==> src/rtl/mont_pkg.sv <==
// Shared types for the Montgomery exponentiation datapath: operand layout and controller states.
// Used by the exponent controller, the multiplier and the Paillier top level.
package mont_pkg;

    localparam int unsigned MontWidth = 32;
    localparam int unsigned MontLimbs = 8;

    typedef logic [MontWidth-1:0] limb_t;
    typedef limb_t [MontLimbs-1:0] operand_t;

    typedef enum logic [2:0] {
        StIdle,
        StScan,
        StSqr,
        StSqrWait,
        StMul,
        StMulWait,
        StFinish,
        StDrain
    } mexp_state_e;

    // States in which a multiply is outstanding and its operands must hold
    function automatic logic mexp_waiting(input mexp_state_e st);
        return (st == StSqrWait) || (st == StMulWait) || (st == StDrain);
    endfunction

endpackage

==> src/rtl/mont_exp_ctrl.sv <==
// Left-to-right square-and-multiply sequencer driving one shared Montgomery multiplier.
// Computes base^exp in the Montgomery domain and reports the number of multiplies issued.
module mont_exp_ctrl
    import mont_pkg::*;
#(
    parameter int unsigned WIDTH = 32,
    parameter int unsigned S     = 8,
    parameter int unsigned EBITS = 256
) (
    input  logic                               clk,
    input  logic                               rst_n,
    input  logic                               start,
    input  logic                               abort,
    input  logic [WIDTH*S-1:0]                 base,
    input  logic [WIDTH*S-1:0]                 one_m,
    input  logic [EBITS-1:0]                   exp,
    output logic                               busy,
    output logic                               done,
    output logic [WIDTH*S-1:0]                 result,
    output logic [$clog2(2*EBITS+1)-1:0]       mm_count,
    output logic                               mm_start,
    output logic [WIDTH*S-1:0]                 mm_a,
    output logic [WIDTH*S-1:0]                 mm_b,
    input  logic                               mm_done,
    input  logic [WIDTH*S-1:0]                 mm_result
);

    localparam int unsigned OpW  = WIDTH * S;
    localparam int unsigned IdxW = $clog2(EBITS);
    localparam int unsigned CntW = $clog2(2 * EBITS + 1);

    localparam logic [IdxW-1:0] IdxTop = IdxW'(EBITS - 1);
    localparam logic [IdxW-1:0] IdxOne = IdxW'(1);
    localparam logic [CntW-1:0] CntOne = CntW'(1);

    mexp_state_e     state_q, state_d;
    logic [OpW-1:0]  acc_q, acc_d;
    logic [OpW-1:0]  base_q, base_d;
    logic [EBITS-1:0] exp_q, exp_d;
    logic [IdxW-1:0] idx_q, idx_d;
    logic            started_q, started_d;
    logic [CntW-1:0] cnt_q, cnt_d;
    logic            busy_q, busy_d;
    logic            done_q, done_d;
    logic [OpW-1:0]  result_q, result_d;
    logic [CntW-1:0] mm_count_q, mm_count_d;
    logic            mm_start_q, mm_start_d;
    logic [OpW-1:0]  mm_a_q, mm_a_d;
    logic [OpW-1:0]  mm_b_q, mm_b_d;
    logic            advance;
    logic            cur_bit;

    assign cur_bit = exp_q[idx_q];

    always_comb begin
        state_d    = state_q;
        acc_d      = acc_q;
        base_d     = base_q;
        exp_d      = exp_q;
        idx_d      = idx_q;
        started_d  = started_q;
        cnt_d      = cnt_q;
        result_d   = result_q;
        mm_count_d = mm_count_q;
        mm_a_d     = mm_a_q;
        mm_b_d     = mm_b_q;
        mm_start_d = 1'b0;
        done_d     = 1'b0;
        advance    = 1'b0;

        unique case (state_q)
            StIdle: begin
                if (start) begin
                    acc_d     = one_m;
                    base_d    = base;
                    exp_d     = exp;
                    idx_d     = IdxTop;
                    started_d = 1'b0;
                    cnt_d     = '0;
                    state_d   = StScan;
                end
            end
            StScan: begin
                if (abort) begin
                    state_d = StIdle;
                end else if (!started_q) begin
                    // The first set bit seeds the accumulator without a multiply
                    if (cur_bit) begin
                        acc_d     = base_q;
                        started_d = 1'b1;
                    end
                    advance = 1'b1;
                end else begin
                    state_d    = StSqr;
                    mm_start_d = 1'b1;
                    mm_a_d     = acc_q;
                    mm_b_d     = acc_q;
                end
            end
            StSqr: begin
                cnt_d   = cnt_q + CntOne;
                state_d = abort ? StIdle : StSqrWait;
            end
            StSqrWait: begin
                if (mm_done) begin
                    acc_d = mm_result;
                    // Abort coinciding with completion leaves nothing to drain
                    if (abort) begin
                        state_d = StIdle;
                    end else if (cur_bit) begin
                        state_d    = StMul;
                        mm_start_d = 1'b1;
                        mm_a_d     = mm_result;
                        mm_b_d     = base_q;
                    end else begin
                        advance = 1'b1;
                    end
                end else if (abort) begin
                    state_d = StDrain;
                end
            end
            StMul: begin
                cnt_d   = cnt_q + CntOne;
                state_d = abort ? StIdle : StMulWait;
            end
            StMulWait: begin
                if (mm_done) begin
                    acc_d = mm_result;
                    if (abort) begin
                        state_d = StIdle;
                    end else begin
                        advance = 1'b1;
                    end
                end else if (abort) begin
                    state_d = StDrain;
                end
            end
            StFinish: begin
                state_d = StIdle;
            end
            StDrain: begin
                if (mm_done) begin
                    state_d = StIdle;
                end
            end
            default: begin
                state_d = StIdle;
            end
        endcase

        if (advance) begin
            if (idx_q == '0) begin
                state_d = StFinish;
            end else begin
                idx_d   = idx_q - IdxOne;
                state_d = StScan;
            end
        end

        // Outputs are registered, so results are captured on entry to FINISH
        if (state_d == StFinish) begin
            done_d     = 1'b1;
            result_d   = acc_d;
            mm_count_d = cnt_d;
        end

        busy_d = (state_d != StIdle);
    end

    always_ff @(posedge clk or negedge rst_n) begin
        if (!rst_n) begin
            state_q    <= StIdle;
            acc_q      <= '0;
            base_q     <= '0;
            exp_q      <= '0;
            idx_q      <= '0;
            started_q  <= 1'b0;
            cnt_q      <= '0;
            busy_q     <= 1'b0;
            done_q     <= 1'b0;
            result_q   <= '0;
            mm_count_q <= '0;
            mm_start_q <= 1'b0;
            mm_a_q     <= '0;
            mm_b_q     <= '0;
        end else begin
            state_q    <= state_d;
            acc_q      <= acc_d;
            base_q     <= base_d;
            exp_q      <= exp_d;
            idx_q      <= idx_d;
            started_q  <= started_d;
            cnt_q      <= cnt_d;
            busy_q     <= busy_d;
            done_q     <= done_d;
            result_q   <= result_d;
            mm_count_q <= mm_count_d;
            mm_start_q <= mm_start_d;
            mm_a_q     <= mm_a_d;
            mm_b_q     <= mm_b_d;
        end
    end

    assign busy     = busy_q;
    assign done     = done_q;
    assign result   = result_q;
    assign mm_count = mm_count_q;
    assign mm_start = mm_start_q;
    assign mm_a     = mm_a_q;
    assign mm_b     = mm_b_q;

    a_mm_start_pulse : assert property (@(posedge clk) disable iff (!rst_n)
        mm_start_q |=> !mm_start_q);

    a_done_pulse : assert property (@(posedge clk) disable iff (!rst_n)
        done_q |=> !done_q);

    a_operands_stable : assert property (@(posedge clk) disable iff (!rst_n)
        (mexp_waiting(state_q) && !mm_done) |=> ($stable(mm_a_q) && $stable(mm_b_q)));

endmodule

==> config.mk <==
export PLATFORM = ihp-sg13g2
export DESIGN_NAME = mont_exp_ctrl
export DESIGN_NICKNAME = d
export VERILOG_FILES = /design/src/rtl/mont_pkg.sv /design/src/rtl/mont_exp_ctrl.sv
export SDC_FILE = /design/constraint.sdc
export NUM_CORES = 2
export LEC_CHECK = 0
export BUFFER_PORTS_ARGS = -buffer_cell sg13g2_buf_2
export CORE_AREA = 24 24 594 597
export CTS_BUF_LIST = sg13g2_buf_2 sg13g2_buf_4 sg13g2_buf_8
export CTS_CLUSTER_SIZE = 8
export DETAILED_ROUTE_END_ITERATION = 8
export DIE_AREA = 0 0 618 621
export PLACE_DENSITY_LB_ADDON = 0.15
export SLEW_MARGIN = 20
export SYNTH_ARGS = -nofsm -noshare
export SYNTH_HDL_FRONTEND = slang
export SYNTH_SLANG_ARGS = --single-unit
==> constraint.sdc <==
create_clock -name clk -period 2.4 [get_ports clk]
set_input_delay 0.36 -clock clk [delete_from_list [all_inputs] [get_ports clk]]
set_output_delay 0.36 -clock clk [all_outputs]
set_load 0.01 [all_outputs]
==> flow_metrics.env <==
export IMPL_use_metal3=0.256
export IMPL_critPathKind="flip-flop to flip-flop"
export IMPL_globalplace_congestion=0.653
export IMPL_clock_skew_ns=0.0237
export IMPL_num_io_pins=1810
export IMPL_ctsRootBufferMaster="buf_8"
export IMPL_synth_top_area_cell="dfrbpq_1"
export IMPL_p_per_area_nw_per_um2=572
export IMPL_die_y_um=621
export IMPL_start_util=0.400
export IMPL_use_metal4=0.00831
export IMPL_fin_tns_setup_ns=-51.79
export IMPL_fanout_violations=1
export IMPL_drv_slew=0
export IMPL_worstMarginPinSlew_ns=0.484
export IMPL_htreeDepth=5
export IMPL_firstDrtPassIters=7
export IMPL_fillers=16700
export IMPL_crit_fanout=8
export IMPL_cts_sinks=1571
export IMPL_synth_compound_area_frac=0.151
export IMPL_vias=65100
export IMPL_busiest_layer="Metal2"
export IMPL_yosys_warnings=1
export IMPL_synth_fp_nets=7373
export IMPL_synthSimpleGateAreaFrac=0.0651
export IMPL_syn2layout_area_growth_pct=37.5
export IMPL_grt_pass1_vias=66800
export IMPL_rows=150
export IMPL_clk_latency_ns=0.54
export IMPL_n_tap_cell=0
export IMPL_drtIter0Drc=4864
export IMPL_cts_tree="done"
export IMPL_vias_per_cell=6.50
export IMPL_antenna_cells=0
export IMPL_antenna_found_initial=10
export IMPL_synthCells=6344
export IMPL_cp_start_kind="flip-flop"
export IMPL_gr_total_overflow=0
export IMPL_dp_hpwl_um=383000
export IMPL_die_area_um2=384000
export IMPL_slew_headroom=0.807
export IMPL_grt_pass1_wl_um=626000
export IMPL_die_w_um=618
export IMPL_synth_xor_area_share=0.000449
export IMPL_ys_types=35
export IMPL_synth_ff_latch_count=1571
export IMPL_cts_buffer_depth=4
export IMPL_grt_usage=0.149
export IMPL_final_util=0.551
export IMPL_use_metal2=0.335
export IMPL_seq_area_frac_synth=0.595
export IMPL_final_antenna_net_count=0
export IMPL_synth_area_leaders="dfrbpq_1 (59%), mux2_1 (10%), o21ai_1 (5.2%), a21oi_1 (4.4%), or2_1 (3.1%)"
export IMPL_grt_setup_unrepaired="yes"
export IMPL_portBuffers=1809
export IMPL_wl_um=465000
export IMPL_wl_per_cell_um=46.5
export IMPL_worstPathRequired_ns=2.81
export IMPL_hold_viol_final=0
export IMPL_syn_avg_cell_area_um2=20.4
export IMPL_violations="fanout limit, setup timing"
export IMPL_drive_above_1_share=0.282
export IMPL_drc=0
export IMPL_coreArea_um2=323000
export IMPL_period_minus_slack_ns=2.56
export IMPL_end_kind="flip-flop"
export IMPL_clkTransAtPathRegs_ns=0.03
export IMPL_yosysTopAreaCellShare=0.595
export IMPL_yosys_mux_area_fraction=0.113
export IMPL_cts_buffers=247
export IMPL_nets=11000
export IMPL_max_vdd_ir_drop_mv=11.2
export IMPL_holdCritPathClass="primary input to flip-flop"
export IMPL_setup_violations_final=835
export IMPL_pre_cts_ws_ns=-0.711
export IMPL_grt_max_degree=17
export IMPL_cp_arrival_ns=2.97
export IMPL_setup_slack_ns=-0.156
export IMPL_fmax_mhz=391
export IMPL_status="complete, but fails checks"
export IMPL_synth_comb_area_leader="compound AO/OA/AOI/OAI gates"
export IMPL_fin_crit_sh=1.07
export IMPL_leakage_nw=10700
export IMPL_cap_violations=0
export IMPL_synthesis_area_um2=129000
## metal layers
metal | wire, µm | share of wire
Metal2 | 221000 | 0.47
Metal3 | 220000 | 0.47
Metal5 | 2330 | 0.0050
Metal4 | 22300 | 0.048
## critical path: stages (launching register included)
cell and delay, ns:
dfrbpq_2 0.18, buf_8 0.09, buf_16 0.08, buf_16 0.07, buf_16 0.07, mux2_1 0.15, a22oi_1 0.08, o21ai_1 0.11
o21ai_1 0.09, o21ai_1 0.14, a221oi_1 0.14, buf_2 0.12, or4_1 0.18, buf_8 0.09, a21o_2 0.19, buf_16 0.11
buf_1 0.10, buf_16 0.09, buf_8 0.08, a21o_1 0.13, mux2_1 0.12
## cells in the final DEF (no fill, tap or decap), drive strengths merged
| cell type | n |
|---|---|
| buf | 3389 |
| and3 | 6 |
| nor2b | 8 |
| nor3 | 6 |
| a22oi | 206 |
| and4 | 1 |
| a21o | 272 |
| xor2 | 2 |
| or4 | 6 |
| nand4 | 5 |
| or2 | 443 |
| nand3 | 200 |
| or3 | 2 |
| xnor2 | 2 |
| nor4 | 3 |
| nor2 | 118 |
| nand2b | 16 |
| dlygate4sd3 | 774 |
| nand2 | 43 |
| and2 | 92 |
| a221oi | 99 |
| mux4 | 30 |
| dfrbpq | 1571 |
| a21oi | 626 |
| o21ai | 738 |
| inv | 615 |
| mux2 | 741 |
## what timing repair did
item,in CTS,in global routing
endpoints found under the hold margin,757,18
pin swaps,91,201
setup buffers,38,90
gates resized for setup,224,348
endpoints found under the setup margin,1040,1042
hold buffers,756,18
## cell usage after synthesis
| master | n |
|---|---|
| dfrbpq_1 | 1571 |
| mux2_1 | 741 |
| o21ai_1 | 738 |
| a21oi_1 | 626 |
| inv_1 | 604 |
| or2_1 | 443 |
| a21o_1 | 272 |
| buf_1 | 217 |
| a22oi_1 | 206 |
| nand3_1 | 200 |
| buf_8 | 126 |
| nor2_1 | 116 |
| a221oi_1 | 99 |
| and2_1 | 92 |
| buf_2 | 92 |
| buf_4 | 57 |
| nand2_1 | 43 |
| mux4_1 | 30 |
| nand2b_1 | 16 |
| nor2b_1 | 7 |
| and3_1 | 6 |
| buf_16 | 6 |
| nor3_1 | 6 |
| or4_1 | 6 |
| nand4_1 | 5 |
| inv_2 | 3 |
| inv_4 | 3 |
| nor2_2 | 2 |
| nor4_1 | 2 |
| or3_1 | 2 |
| xnor2_1 | 2 |
| xor2_1 | 2 |
| and4_1 | 1 |
| nor2b_2 | 1 |
| nor4_2 | 1 |
## worst paths after layout
kind	endpoint	start	slack, ns	cells past startpoint
worst max-delay path	result[233]	idx_q[0]	-0.16	20
worst min-delay path	mm_a[73]	mm_result[73]	0.13	3
worst max register to register	result[233]	idx_q[0]	-0.16	20
worst min register to register	mm_b[198]	mm_b[198]	0.28	2
max in group asynchronous	mm_a[112]	rst_n	1.04	7
min in group asynchronous	mm_a[62]	rst_n	0.45	2
## kinds of logic (layout without fill, tap and decap cells)
logic type / count (synthesis) / after routing
AO/OA/AOI/OAI: 1941 / 1941
XOR/XNOR: 4 / 4
buffers and inverters: 1108 / 4778
flip-flops: 1571 / 1571
multiplexers: 771 / 771
AND/OR/NAND/NOR: 949 / 949
## layout make-up
class | count | area, µm² | share of cell area
inverter | 610 | 3350 | 0.0188
multi-input combinational | 3665 | 43400 | 0.244
clock buffer | 254 | 5990 | 0.0337
clock inverter | 5 | 36.3 | 0.000204
sequential | 1571 | 77000 | 0.433
timing repair buffer | 3909 | 48100 | 0.271
## state kept, by name, summed over array words and instances, names as in the netlist
name       flops
mm_b         256
cnt_q         10
base_q       256
mm_count      10
result       256
idx_q          8
acc_q        256
busy           1
state_q        3
started_q      1
mm_start       1
exp_q        256
done           1
mm_a         256
## power by group
| group | internal [mW] | switching, mW |
|---|---|---|
| Combinational | 16.9 | 15.9 |
| Sequential | 49.3 | 4.79 |
| Clock | 7.81 | 6.89 |
## per-stage QoR
step | instance area (µm²) | instances | power (mW) | hold WS [ns]
after floorplan | 129000 | 6344 | 68.5 | 0.276
after global placement | 153000 | 8849 | 82.6 | 0.273
after detailed placement | 153000 | 8858 | 83.0 | 0.277
after CTS | 173000 | 9909 | 99.3 | 0.00131
after global routing | 178000 | 10000 | 106 | 0.000139
final | 178000 | 10000 | 102 | 0.128
Note: power is estimated with default switching activity, not from simulation.
